`src/rtl/sccb_cfg_pkg.sv`:
```
// Shared types and constants for the OV7670 SCCB register-table sequencer.
package sccb_cfg_pkg;

  typedef enum logic [2:0] {FETCH, DECODE, ISSUE, WAIT, DELAY, READY} state_t;

  localparam logic [15:0] END_MARKER   = 16'hFFFF;
  localparam logic [7:0]  DELAY_PREFIX = 8'hFF;

  function automatic logic is_delay(input logic [15:0] entry);
    return (entry[15:8] == DELAY_PREFIX) && (entry != END_MARKER);
  endfunction

endpackage

```
`src/rtl/sccb_delay_timer.sv`:
```
// Down-counter for table delay entries; done marks the last cycle of the delay.
module sccb_delay_timer
  import sccb_cfg_pkg::*;
#(
  parameter int TICKS_PER_UNIT = 1000,
  parameter int CW = $clog2(255 * TICKS_PER_UNIT + 1)
) (
  input  logic          sccb_clk,
  input  logic          reset,
  input  logic          load,
  input  logic [CW-1:0] load_val,
  output logic          done
);

  logic [CW-1:0] count;

  always_ff @(posedge sccb_clk or posedge reset) begin
    if (reset) begin
      count <= '0;
    end else if (load) begin
      count <= load_val;
    end else if (count != '0) begin
      count <= count - 1'b1;
    end
  end

  // Raised on the final decrement so the delay lasts exactly load_val cycles.
  assign done = (count == CW'(1));

endmodule

```
`src/rtl/sccb_cfg_sequencer.sv`:
```
// Walks the SCCB register ROM issuing one write per entry (with retries and
// delays), then serves single runtime register writes.
module sccb_cfg_sequencer
  import sccb_cfg_pkg::*;
#(
  parameter int ROM_AW         = 8,
  parameter int MAX_RETRY      = 3,
  parameter int TICKS_PER_UNIT = 1000
) (
  input  logic              sccb_clk,
  input  logic              reset,
  output logic [ROM_AW-1:0] o_rom_addr,
  input  logic [15:0]       i_rom_data,
  output logic              o_start,
  output logic [7:0]        o_reg_addr,
  output logic [7:0]        o_reg_data,
  input  logic              i_done,
  input  logic              i_ack_error,
  input  logic              i_req,
  input  logic [7:0]        i_req_addr,
  input  logic [7:0]        i_req_data,
  output logic              o_req_ack,
  output logic              o_req_err,
  output logic              o_init_done,
  output logic              o_init_err,
  output logic [7:0]        o_err_count
);

  localparam int CW = $clog2(255 * TICKS_PER_UNIT + 1);
  localparam int RW = $clog2(MAX_RETRY + 2);

  state_t            state, state_n;
  logic [RW-1:0]     retry, retry_n;
  logic              rt, rt_n;
  logic [ROM_AW-1:0] rom_addr_n;
  logic              start_n, req_ack_n, req_err_n, init_done_n, init_err_n;
  logic [7:0]        reg_addr_n, reg_data_n, err_count_n;
  logic              advance, fail, timer_load, timer_done;
  logic [CW-1:0]     delay_ticks;

  function automatic logic [7:0] sat_inc(input logic [7:0] v);
    return (v == 8'hFF) ? v : v + 8'd1;
  endfunction

  assign delay_ticks = CW'(i_rom_data[7:0]) * CW'(TICKS_PER_UNIT);

  sccb_delay_timer #(
    .TICKS_PER_UNIT(TICKS_PER_UNIT),
    .CW            (CW)
  ) u_timer (
    .sccb_clk(sccb_clk),
    .reset   (reset),
    .load    (timer_load),
    .load_val(delay_ticks),
    .done    (timer_done)
  );

  always_ff @(posedge sccb_clk or posedge reset) begin
    if (reset) begin
      state       <= FETCH;
      retry       <= '0;
      rt          <= 1'b0;
      o_rom_addr  <= '0;
      o_start     <= 1'b0;
      o_reg_addr  <= '0;
      o_reg_data  <= '0;
      o_req_ack   <= 1'b0;
      o_req_err   <= 1'b0;
      o_init_done <= 1'b0;
      o_init_err  <= 1'b0;
      o_err_count <= '0;
    end else begin
      state       <= state_n;
      retry       <= retry_n;
      rt          <= rt_n;
      o_rom_addr  <= rom_addr_n;
      o_start     <= start_n;
      o_reg_addr  <= reg_addr_n;
      o_reg_data  <= reg_data_n;
      o_req_ack   <= req_ack_n;
      o_req_err   <= req_err_n;
      o_init_done <= init_done_n;
      o_init_err  <= init_err_n;
      o_err_count <= err_count_n;
    end
  end

  always_comb begin
    state_n     = state;
    retry_n     = retry;
    rt_n        = rt;
    rom_addr_n  = o_rom_addr;
    start_n     = 1'b0;
    reg_addr_n  = o_reg_addr;
    reg_data_n  = o_reg_data;
    req_ack_n   = 1'b0;
    req_err_n   = 1'b0;
    init_done_n = o_init_done;
    init_err_n  = o_init_err;
    err_count_n = o_err_count;
    advance     = 1'b0;
    fail        = 1'b0;
    timer_load  = 1'b0;

    case (state)
      FETCH: state_n = DECODE;
      DECODE: begin
        if (i_rom_data == END_MARKER) begin
          init_done_n = 1'b1;
          state_n     = READY;
        end else if (is_delay(i_rom_data)) begin
          if (i_rom_data[7:0] == 8'd0) begin
            advance = 1'b1;
          end else begin
            timer_load = 1'b1;
            state_n    = DELAY;
          end
        end else begin
          reg_addr_n = i_rom_data[15:8];
          reg_data_n = i_rom_data[7:0];
          retry_n    = '0;
          rt_n       = 1'b0;
          state_n    = ISSUE;
        end
      end
      ISSUE: begin
        start_n = 1'b1;
        state_n = WAIT;
      end
      WAIT: begin
        if (i_done) begin
          if (i_ack_error && (retry != RW'(MAX_RETRY))) begin
            retry_n = retry + 1'b1;
            state_n = ISSUE;
          end else begin
            fail = i_ack_error;
            if (fail) err_count_n = sat_inc(o_err_count);
            if (rt) begin
              req_ack_n = 1'b1;
              req_err_n = fail;
              state_n   = READY;
            end else begin
              if (fail) init_err_n = 1'b1;
              advance = 1'b1;
            end
          end
        end
      end
      DELAY: if (timer_done) advance = 1'b1;
      READY: begin
        // The requester still holds i_req during its ack cycle; don't re-serve it.
        if (i_req && !o_req_ack) begin
          reg_addr_n = i_req_addr;
          reg_data_n = i_req_data;
          retry_n    = '0;
          rt_n       = 1'b1;
          state_n    = ISSUE;
        end
      end
      default: state_n = FETCH;
    endcase

    // A wrapped table address is treated like the end marker.
    if (advance) begin
      rom_addr_n = o_rom_addr + 1'b1;
      if (&o_rom_addr) begin
        init_done_n = 1'b1;
        state_n     = READY;
      end else begin
        state_n = FETCH;
      end
    end
  end

endmodule

```
`config.mk`:
```
export PLATFORM = asap7
export DESIGN_NAME = sccb_cfg_sequencer
export DESIGN_NICKNAME = d
export VERILOG_FILES = /design/src/rtl/sccb_cfg_pkg.sv /design/src/rtl/sccb_delay_timer.sv /design/src/rtl/sccb_cfg_sequencer.sv
export SDC_FILE = /design/constraint.sdc
export NUM_CORES = 1
export LEC_CHECK = 0
export CORE_ASPECT_RATIO = 1.25
export CORE_UTILIZATION = 38
export CORNER = WC
export CTS_CLUSTER_DIAMETER = 40
export DETAILED_ROUTE_END_ITERATION = 8
export DONT_BUFFER_PORTS = 1
export GPL_ROUTABILITY_DRIVEN = 0
export PLACE_DENSITY = 0.62
export SETUP_SLACK_MARGIN = 30.0
export SLEW_MARGIN = 20
export SYNTH_ARGS = -nofsm -noshare
export SYNTH_HDL_FRONTEND = slang
export SYNTH_HIERARCHICAL = 1
export SYNTH_MINIMUM_KEEP_SIZE = 0
export SYNTH_SLANG_ARGS = --single-unit
```
`constraint.sdc`:
```
# times in ps, capacitances in fF
create_clock -name sccb_clk -period 1420 [get_ports sccb_clk]
set_input_delay 284 -clock sccb_clk [delete_from_list [all_inputs] [get_ports sccb_clk]]
set_output_delay 284 -clock sccb_clk [all_outputs]
set_load 2 [all_outputs]
```
==> flow_summary.json, run 1 <==
{
  "run_status": "finished, final reports clean",
  "start_kind": "input port",
  "fin_nets": 713,
  "drc": 0,
  "hold_violations": 0,
  "skew_ps": 7.11,
  "synth_cell_types": 48,
  "grt_busiest_layer": "M2",
  "cts_setup_buffers": 0,
  "maxCapViolCount": 0,
  "grt-ovfl-total": 0,
  "grtUsageTotal": 0.0715,
  "ys_seq_elements": 62,
  "hp-class": "register to register",
  "final-setup-viol-count": 0,
  "use_m2": 0.154,
  "fp.dieW_um": 14.7,
  "grt_pass1_wl_um": 2460,
  "via_per_inst": 6.86,
  "fmax_mhz": 902,
  "ys_warn_count": 33,
  "post_cts_resized": 0,
  "fin_setup_tns_ps": 0,
  "worst_ep_arrival_time_ps": 1159,
  "syn_area_um2": 76.3,
  "p_leak_uw": 0.755,
  "max-slew-margin-rel": 0.277,
  "min_period_over_period": 0.781,
  "drtIter0Drc": 125,
  "path_class": "input port to register",
  "io_buffers": 0,
  "period_minus_slack_ps": 1108,
  "cts_root_buffer": "BUFx4",
  "rsz0062_at_grt": "no",
  "gr-usage-m3": 0.152,
  "nFillCells": 994,
  "clkTransAtPathRegs_ps": 30,
  "avgRoutedWirePerCell_um": 1.97,
  "start_util": 0.386,
  "grt_max_degree": 34,
  "h-tree-depth": 3,
  "cts.sinks": 62,
  "vias": 5331,
  "slew_viol_final": 0,
  "cts_buffers": 9,
  "synthArstFlopShare": 1.00,
  "area_growth_syn_to_layout_pct": 7.74,
  "die_h_um": 17.8,
  "dr.pass1.iters": 4,
  "antenna_cells": 0,
  "hold_slack_ps": 83.3,
  "clockBufferDepth": 2,
  "std_cell_rows": 58,
  "clock_latency_ps": 91,
  "powerDensity_nw_per_um2": 2730,
  "critPathCaptureType": "register",
  "ys.flop_type": "DFFASRHQNx1",
  "cts_tree": "built",
  "worstMarginPinSlew_ps": 231,
  "seq_area_frac_synth": 0.308,
  "synthCells": 602,
  "hpwl_um": 1220,
  "wl_um": 1530,
  "cts_hold_buf": 0,
  "required_ps": 1471,
  "use_m4": 0.0200,
  "core_um2": 198,
  "drive_above_1_share": 0.259,
  "ir_worst_vdd_mv": 0.682,
  "io_pins": 74,
  "avgSynthCellArea_um2": 0.127,
  "cp_max_fo": 12,
  "grt_pass1_vias": 5050,
  "die_area_um2": 262,
  "ant_nets": 0
}
==> final timing paths <==
kind / start / slack (ps) / cells after the start / end
worst max-delay path: i_rom_data[0] / 312 / 15 / u_timer/count[15]$_DFFE_PP0P_
worst min-delay path: o_reg_addr[7]$_DFFE_PP0P_ / 83 / 1 / o_reg_addr[7]$_DFFE_PP0P_
worst min register to register: o_reg_addr[7]$_DFFE_PP0P_ / 83 / 1 / o_reg_addr[7]$_DFFE_PP0P_
min in group asynchronous: reset / 179 / 1 / retry[1]$_DFFE_PP0P_
max in group asynchronous: reset / 1072 / 2 / o_reg_data[4]$_DFFE_PP0P_
worst max register to register: state[0]$_DFFE_PP0P_ / 700 / 7 / u_timer/count[12]$_DFFE_PP0P_
==> metal layers <==
layer  vias up  part of all wire  wire (um)
M1        2021                 -          -
M2        2972              0.35        540
M3         275              0.53        804
M4          63             0.077        117
M5           0             0.043         65
M6           0                 0          0
M7           -                 0          0
==> cell usage after synthesis (14+ instances only) <==
| cell | count | area, um^2 |
|---|---|---|
| AND3x1 | 23 | 2.01 |
| XNOR2x2 | 28 | 4.49 |
| OAI21x1 | 20 | 2.33 |
| OA211x2 | 20 | 2.33 |
| INVx1 | 110 | 4.81 |
| OR3x1 | 15 | 1.31 |
| OA21x2 | 21 | 2.14 |
| AOI21x1 | 20 | 2.33 |
| AND4x1 | 17 | 1.74 |
| DFFASRHQNx1 | 62 | 23.5 |
| AND2x2 | 35 | 3.06 |
| AO21x1 | 37 | 3.24 |
| FAx1 | 18 | 3.67 |
| NOR2x1 | 17 | 1.49 |
| OR4x1 | 15 | 1.53 |
| NAND2x1 | 37 | 3.24 |
| BUFx2 | 14 | 1.02 |
==> cell type report <==
cell class	count	area, um^2	area share
multi-input cells	399	45.2	0.550
flip-flops and latches	62	23.5	0.286
inverters	111	4.90	0.0596
well taps	116	3.38	0.0412
tie cells	65	2.84	0.0346
clock buffers	13	1.41	0.0172
repair buffers	10	0.831	0.0101
clock inverters	1	0.0729	0.000887
==> registers in the layout, indices dropped and copies added (netlist names) <==
signal         flops
state              3
o_init_done        1
u_timer/count     18
o_reg_addr         8
retry              3
rt                 1
o_req_ack          1
o_reg_data         8
o_rom_addr         8
o_start            1
o_init_err         1
o_err_count        8
o_req_err          1
==> worst max-delay path, stage by stage <==
cell and delay, ps:
AND2x2 39, OA21x2 44, FAx1 150, FAx1 68, INVx1 28, FAx1 151
BUFx2 60, FAx1 63, INVx1 32, OA211x2 53, OR4x1 67, AO21x1 37
XNOR2x2 43, INVx1 12, AOI221x1 22
==> where the power goes <==
group          leakage, uW  switching, uW  internal, uW
registers            0.159           14.8          59.9
logic                0.571           62.7          58.5
clock network       0.0244           13.8          13.9
==> stage by stage <==
| step | power (uW) | std cells | util | setup slack [ps] | cell area (um^2) |
|---|---|---|---|---|---|
| final | 224 | 777 | 0.415 | 312 | 82.2 |
| after global routing | 234 | 777 | 0.415 | 274 | 82.2 |
| after CTS | 225 | 775 | 0.414 | 316 | 81.9 |
| after detailed placement | 198 | 761 | 0.407 | 222 | 80.5 |
| after global placement | 196 | 759 | 0.406 | 134 | 80.3 |
| after floorplan | 187 | 664 | - | 167 | 79.0 |
==> layout by cell type (no fill, tap or decap), types with 7 or more instances in the layout <==
cell type / instances
AND2x2: 35
AND3x1: 23
AND4x1: 17
AO21x1: 37
AO22x1: 7
AO32x1: 10
AOI21x1: 20
BUFx2: 9
BUFx4: 9
DFFASRHQNx1: 62
FAx1: 18
INVx1: 108
NAND2x1: 37
NOR2x1: 17
OA211x2: 20
OA21x2: 21
OAI21x1: 20
OR2x2: 12
OR3x1: 15
OR4x1: 15
TIEHIx1: 62
XNOR2x2: 28
XOR2x2: 11
==> logic make-up (layout without fill, tap and decap cells) <==
logic type / Yosys count / in the layout / synth area share
other: 3 / 65 / 0.00172
buffers and inverters: 138 / 135 / 0.0971
AO/OA/AOI/OAI: 150 / 150 / 0.223
flip-flops: 62 / 62 / 0.308
AND/OR/NAND/NOR: 187 / 187 / 0.230
adder cells (fa/ha/maj): 21 / 21 / 0.0533
XOR/XNOR: 41 / 41 / 0.0866
No activity file was read; power rests on OpenSTA's default activity.
==> run 2, diff against run 1 <==
==> constraint.sdc (replaced) <==
# times in ps, capacitances in fF
create_clock -name sccb_clk -period 1130 [get_ports sccb_clk]
set_input_delay 226 -clock sccb_clk [delete_from_list [all_inputs] [get_ports sccb_clk]]
set_output_delay 226 -clock sccb_clk [all_outputs]
set_load 2 [all_outputs]
==> run 2 against run 1 <==
Effect of this change: die area unchanged; critical endpoint unchanged; global-route usage shrank 0.21 points; combinational power grew 25%; utilization increased by 0.33 points; flip-flop and latch count stayed put; via count is 0.54% higher; register-to-register slack worse by 290 ps.
==> flow_summary.json, run 2 (synthesis results as in run 1) <==
{
  "avgRoutedWirePerCell_um": 1.91,
  "powerDensity_nw_per_um2": 3450,
  "dr.pass1.iters": 4,
  "clkTransAtPathRegs_ps": 30,
  "maxCapViolCount": 0,
  "hold_violations": 0,
  "ir_worst_vdd_mv": 0.838,
  "worstMarginPinSlew_ps": 235,
  "nFillCells": 987,
  "core_um2": 198,
  "cp_max_fo": 17,
  "final_common_cell": "INVx1",
  "antenna_cells": 0,
  "clockBufferDepth": 2,
  "die_h_um": 17.8,
  "start_kind": "input port",
  "p_total_uw": 285,
  "grt-ovfl-total": 0,
  "grt_pass1_wl_um": 2410,
  "post_cts_resized": 0,
  "top_register": "u_timer/count",
  "fin_nets": 714,
  "rsz0062_at_grt": "no",
  "hpwl_um": 1190,
  "largest_reg_flops": 18,
  "grtUsageTotal": 0.0694,
  "vias": 5360,
  "cts.sinks": 62,
  "start_util": 0.386,
  "h-tree-depth": 3,
  "std_cell_rows": 58,
  "fmax_mhz": 953,
  "skew_ps": 5.62,
  "drc": 0,
  "crit_start": "i_rom_data[3]",
  "postLayoutCellArea_um2": 82.8,
  "drtIter0Drc": 162,
  "placed_cell_area_um2": 80.7,
  "min_from": "o_init_err$_DFFE_PP0P_",
  "cts_hold_buf": 0,
  "required_ps": 1182,
  "cts_setup_buffers": 0,
  "min_period_over_period": 0.929,
  "final-setup-viol-count": 0,
  "hold_slack_ps": 82.7,
  "setup_slack_ps": 80.3,
  "fp.dieW_um": 14.7,
  "drive_above_1_share": 0.261,
  "clock_latency_ps": 89,
  "p_leak_uw": 0.769,
  "io_pins": 74,
  "area_growth_syn_to_layout_pct": 8.60,
  "rr_startpoint": "state[0]$_DFFE_PP0P_",
  "hp-class": "register to register",
  "run_status": "finished, final reports clean",
  "ant_nets": 0,
  "period_minus_slack_ps": 1050,
  "grt_pass1_vias": 4996,
  "io_buffers": 0,
  "via_per_inst": 6.88,
  "die_area_um2": 262,
  "max-slew-margin-rel": 0.267,
  "slew_viol_final": 0,
  "cts_buffers": 9,
  "dp.cells": 762,
  "final_cell_mix": "INVx1 (108), DFFASRHQNx1 (62), TIEHIx1 (62), NAND2x1 (37), AO21x1 (37)",
  "wl_um": 1490,
  "worst_ep_arrival_time_ps": 1102,
  "cts_root_buffer": "BUFx4",
  "path_class": "input port to register",
  "grt_max_degree": 36,
  "cts_tree": "built",
  "critPathCaptureType": "register",
  "post-place-ws_ps": -10.9,
  "post_layout_nonfiller_instances": 779
}
[run 2: power by group]
part	leakage, uW	switching, uW	internal [uW]
clock	0.0301	18.1	20.6
combinational	0.581	78.5	73.7
sequential	0.159	18.6	75.2
total	0.769	115	170
[run 2: worst max-delay path, stage by stage]
cell,delay (ps)
FAx1,77
INVx1,31
FAx1,170
AND2x2,68
OA21x2,46
OR3x1,61
AND2x2,42
FAx1,98
INVx1,51
NAND2x1,30
AOI211x1,19
OR4x1,66
AO21x1,37
XNOR2x2,43
INVx1,12
AOI221x1,24
[run 2: path summary, 6_finish.rpt]
kind,to,depth (start not counted),slack (ps)
min in group asynchronous,o_err_count[4]$_DFFE_PP0P_,1,118
hold / removal,o_init_err$_DFFE_PP0P_,1,83
max in group asynchronous,o_reg_data[3]$_DFFE_PP0P_,4,835
setup / recovery,u_timer/count[15]$_DFFE_PP0P_,16,80
hold reg to reg,o_init_err$_DFFE_PP0P_,1,83
setup reg to reg,u_timer/count[12]$_DFFE_PP0P_,7,412
[run 2: area by class of cell]
| class | instances | area, um^2 | area share |
|---|---|---|---|
| Multi-Input combinational cell | 399 | 45.3 | 0.547 |
| Tap cell | 116 | 3.38 | 0.0408 |
| Clock buffer | 13 | 1.57 | 0.0190 |
| Timing Repair Buffer | 11 | 1.18 | 0.0143 |
| Sequential cell | 62 | 23.5 | 0.284 |
| Tie cell | 65 | 2.84 | 0.0343 |
| Clock inverter | 2 | 0.160 | 0.00194 |
| Inverter | 111 | 4.90 | 0.0591 |
[run 2: layer usage]
layer / wire [um] / global-route usage
M3: 784 / 0.147
M5: 58 / 0.0192
M2: 542 / 0.153
M4: 104 / 0.0182
M7: 0 / 0
M6: 0 / 0
[run 2: per-stage QoR]
stage                     utilization  setup TNS [ps]
after global routing            0.419               0
after CTS                       0.417               0
after detailed placement        0.408           -10.9
final                           0.419               0
after floorplan                     -           -76.5
after global placement          0.406               0
==> run 3, diff against run 2 <==
==> constraint.sdc (replaced) <==
# times in ps, capacitances in fF
create_clock -name sccb_clk -period 1130 [get_ports sccb_clk]
set_input_delay 0 -clock sccb_clk [delete_from_list [all_inputs] [get_ports sccb_clk]]
set_output_delay 0 -clock sccb_clk [all_outputs]
set_load 2 [all_outputs]
==> run 3 against run 2 <==
Effect of this change: clock-buffer cell count stayed put; combinational power is 9.8% higher; worst hold slack worse by 78 ps; sequential share of layout area is 2.1 points lower.
==> flow_summary.json, run 3 (synthesis results as in run 1) <==
{
  "run_status": "finished, final reports clean",
  "grt_pass1_vias": 5542,
  "slew_viol_final": 0,
  "path_class": "input port to register",
  "crit_slowest_cell": "FAx1",
  "grtUsageTotal": 0.0761,
  "fmax_mhz": 1220,
  "min_from": "i_rom_data[3]",
  "fin_util": 0.452,
  "rr_startpoint": "state[0]$_DFFE_PP0P_",
  "final_common_cell": "INVx1",
  "largest_reg_flops": 18,
  "wl_m4_um": 125,
  "max-slew-margin-rel": 0.256,
  "clkTransAtPathRegs_ps": 31,
  "avgRoutedWirePerCell_um": 1.87,
  "hold_slack_ps": 4.65,
  "cts_buffers": 9,
  "crit_start": "i_rom_data[0]",
  "skew_ps": 6.98,
  "grt_pass1_wl_um": 2620,
  "worstMarginPinSlew_ps": 238,
  "fin_setup_tns_ps": 0,
  "drc": 0,
  "cp_top_family": "adder cells",
  "clock_latency_ps": 91,
  "area_growth_syn_to_layout_pct": 17.3,
  "die_area_um2": 262,
  "post_cts_resized": 0,
  "cts_hold_buf": 91,
  "std_cell_rows": 58,
  "critPathMostFrequentCell": "OA21x2",
  "min_period_over_period": 0.727,
  "max_stage_delay_ps": 147,
  "dr.pass1.iters": 4,
  "maxCapViolCount": 0,
  "hpwl_um": 1210,
  "cp_max_fo": 8,
  "required_ps": 1188,
  "core_um2": 198,
  "hp-class": "input port to register",
  "wl_m2_um": 561,
  "grt_max_degree": 33,
  "drive_above_1_share": 0.352,
  "worst_ep_arrival_time_ps": 879,
  "period_minus_slack_ps": 821,
  "clockBufferDepth": 2,
  "start_util": 0.386,
  "cts_root_buffer": "BUFx4",
  "top_register": "u_timer/count",
  "final-setup-viol-count": 0,
  "via_per_inst": 6.74,
  "fin_nets": 806,
  "io_buffers": 0,
  "grt-ovfl-total": 0,
  "ir_worst_vdd_mv": 0.910,
  "fp.dieW_um": 14.7,
  "powerDensity_nw_per_um2": 3410,
  "critPathCaptureType": "register",
  "rsz0062_at_grt": "no",
  "crit_path_cell_trace": "AND2x2 -> OA21x2 -> FAx1 -> FAx1 -> INVx1 -> FAx1 -> XOR2x2 -> OR3x1 -> AO32x1 -> OA211x2 -> OA21x2 -> OA211x2 -> XNOR2x1 -> OA21x2 -> OA21x2",
  "crit_buf_inv": 1,
  "wl_um": 1630,
  "vias": 5881,
  "h-tree-depth": 3,
  "hold_violations": 0,
  "start_kind": "input port",
  "drtIter0Drc": 122,
  "cts_setup_buffers": 0,
  "wl_m3_um": 895,
  "cts.sinks": 62,
  "io_pins": 74,
  "ant_nets": 0,
  "p_leak_uw": 0.874,
  "die_h_um": 17.8,
  "antenna_cells": 0,
  "final_cell_mix": "INVx1 (108), BUFx2 (99), DFFASRHQNx1 (62), TIEHIx1 (62)",
  "cts_tree": "built"
}
## run 3: cell count changes in the layout (fill, tap and decap cells not counted)
| cell | change |
|---|---|
| INVx5 | +1 |
| BUFx10 | -1 |
| AND2x2 | +1 |
| BUFx3 | +2 |
| AND2x4 | -1 |
| BUFx2 | +91 |
## run 3: report_power, final
group,internal (uW),switching (uW),total (uW)
Clock,23.3,19.9,43.2
Combinational,84.2,82.8,168
Sequential,75.2,18.9,94.2
## run 3: layout make-up
type                       count  area [um^2]
fill                         992          108
multi-input combinational    399         45.2
sequential                    62         23.5
timing repair buffer         103         7.65
inverter                     111         4.90
tap                          116         3.38
tie                           65         2.84
clock buffer                  13         1.71
clock inverter                 3        0.262
## run 3: worst register-to-register path, stage delays in order, from the launching register on
cell         delay [ps]
DFFASRHQNx1         150
INVx1                53
AND5x1               85
OA211x2             126
INVx1               144
NAND2x1              72
OAI22x1              28
BUFx2                43
AOI21x1              18
BUFx2                30
## run 3: worst paths after layout
check | endpoint | slack (ps) | depth (start not counted)
setup / recovery | u_timer/count[16]$_DFFE_PP0P_ | 309 | 15
setup reg to reg | u_timer/count[3]$_DFFE_PP0P_ | 356 | 9
hold / removal | o_reg_data[3]$_DFFE_PP0P_ | 5 | 5
max in group asynchronous | o_reg_data[3]$_DFFE_PP0P_ | 972 | 7
hold reg to reg | o_reg_data[1]$_DFFE_PP0P_ | 84 | 1
min in group asynchronous | u_timer/count[1]$_DFFE_PP0P_ | 18 | 5
## run 3: per-stage QoR
stage	instance area, um^2	cells	power (uW)	setup WS, ps
detailed placement	80.5	761	248	220
CTS	89.1	868	305	315
floorplan	79.0	664	235	161
finish	89.5	872	305	309
global route	89.5	872	317	270
global placement	80.3	759	246	128
## run 3: metal layers
metal	track usage	vias up	share of wire
M1	-	2212	-
M2	0.160	3297	0.34
M3	0.171	316	0.55
M4	0.0170	56	0.076
M5	0.0191	0	0.031
M6	0	0	0
M7	0	-	0
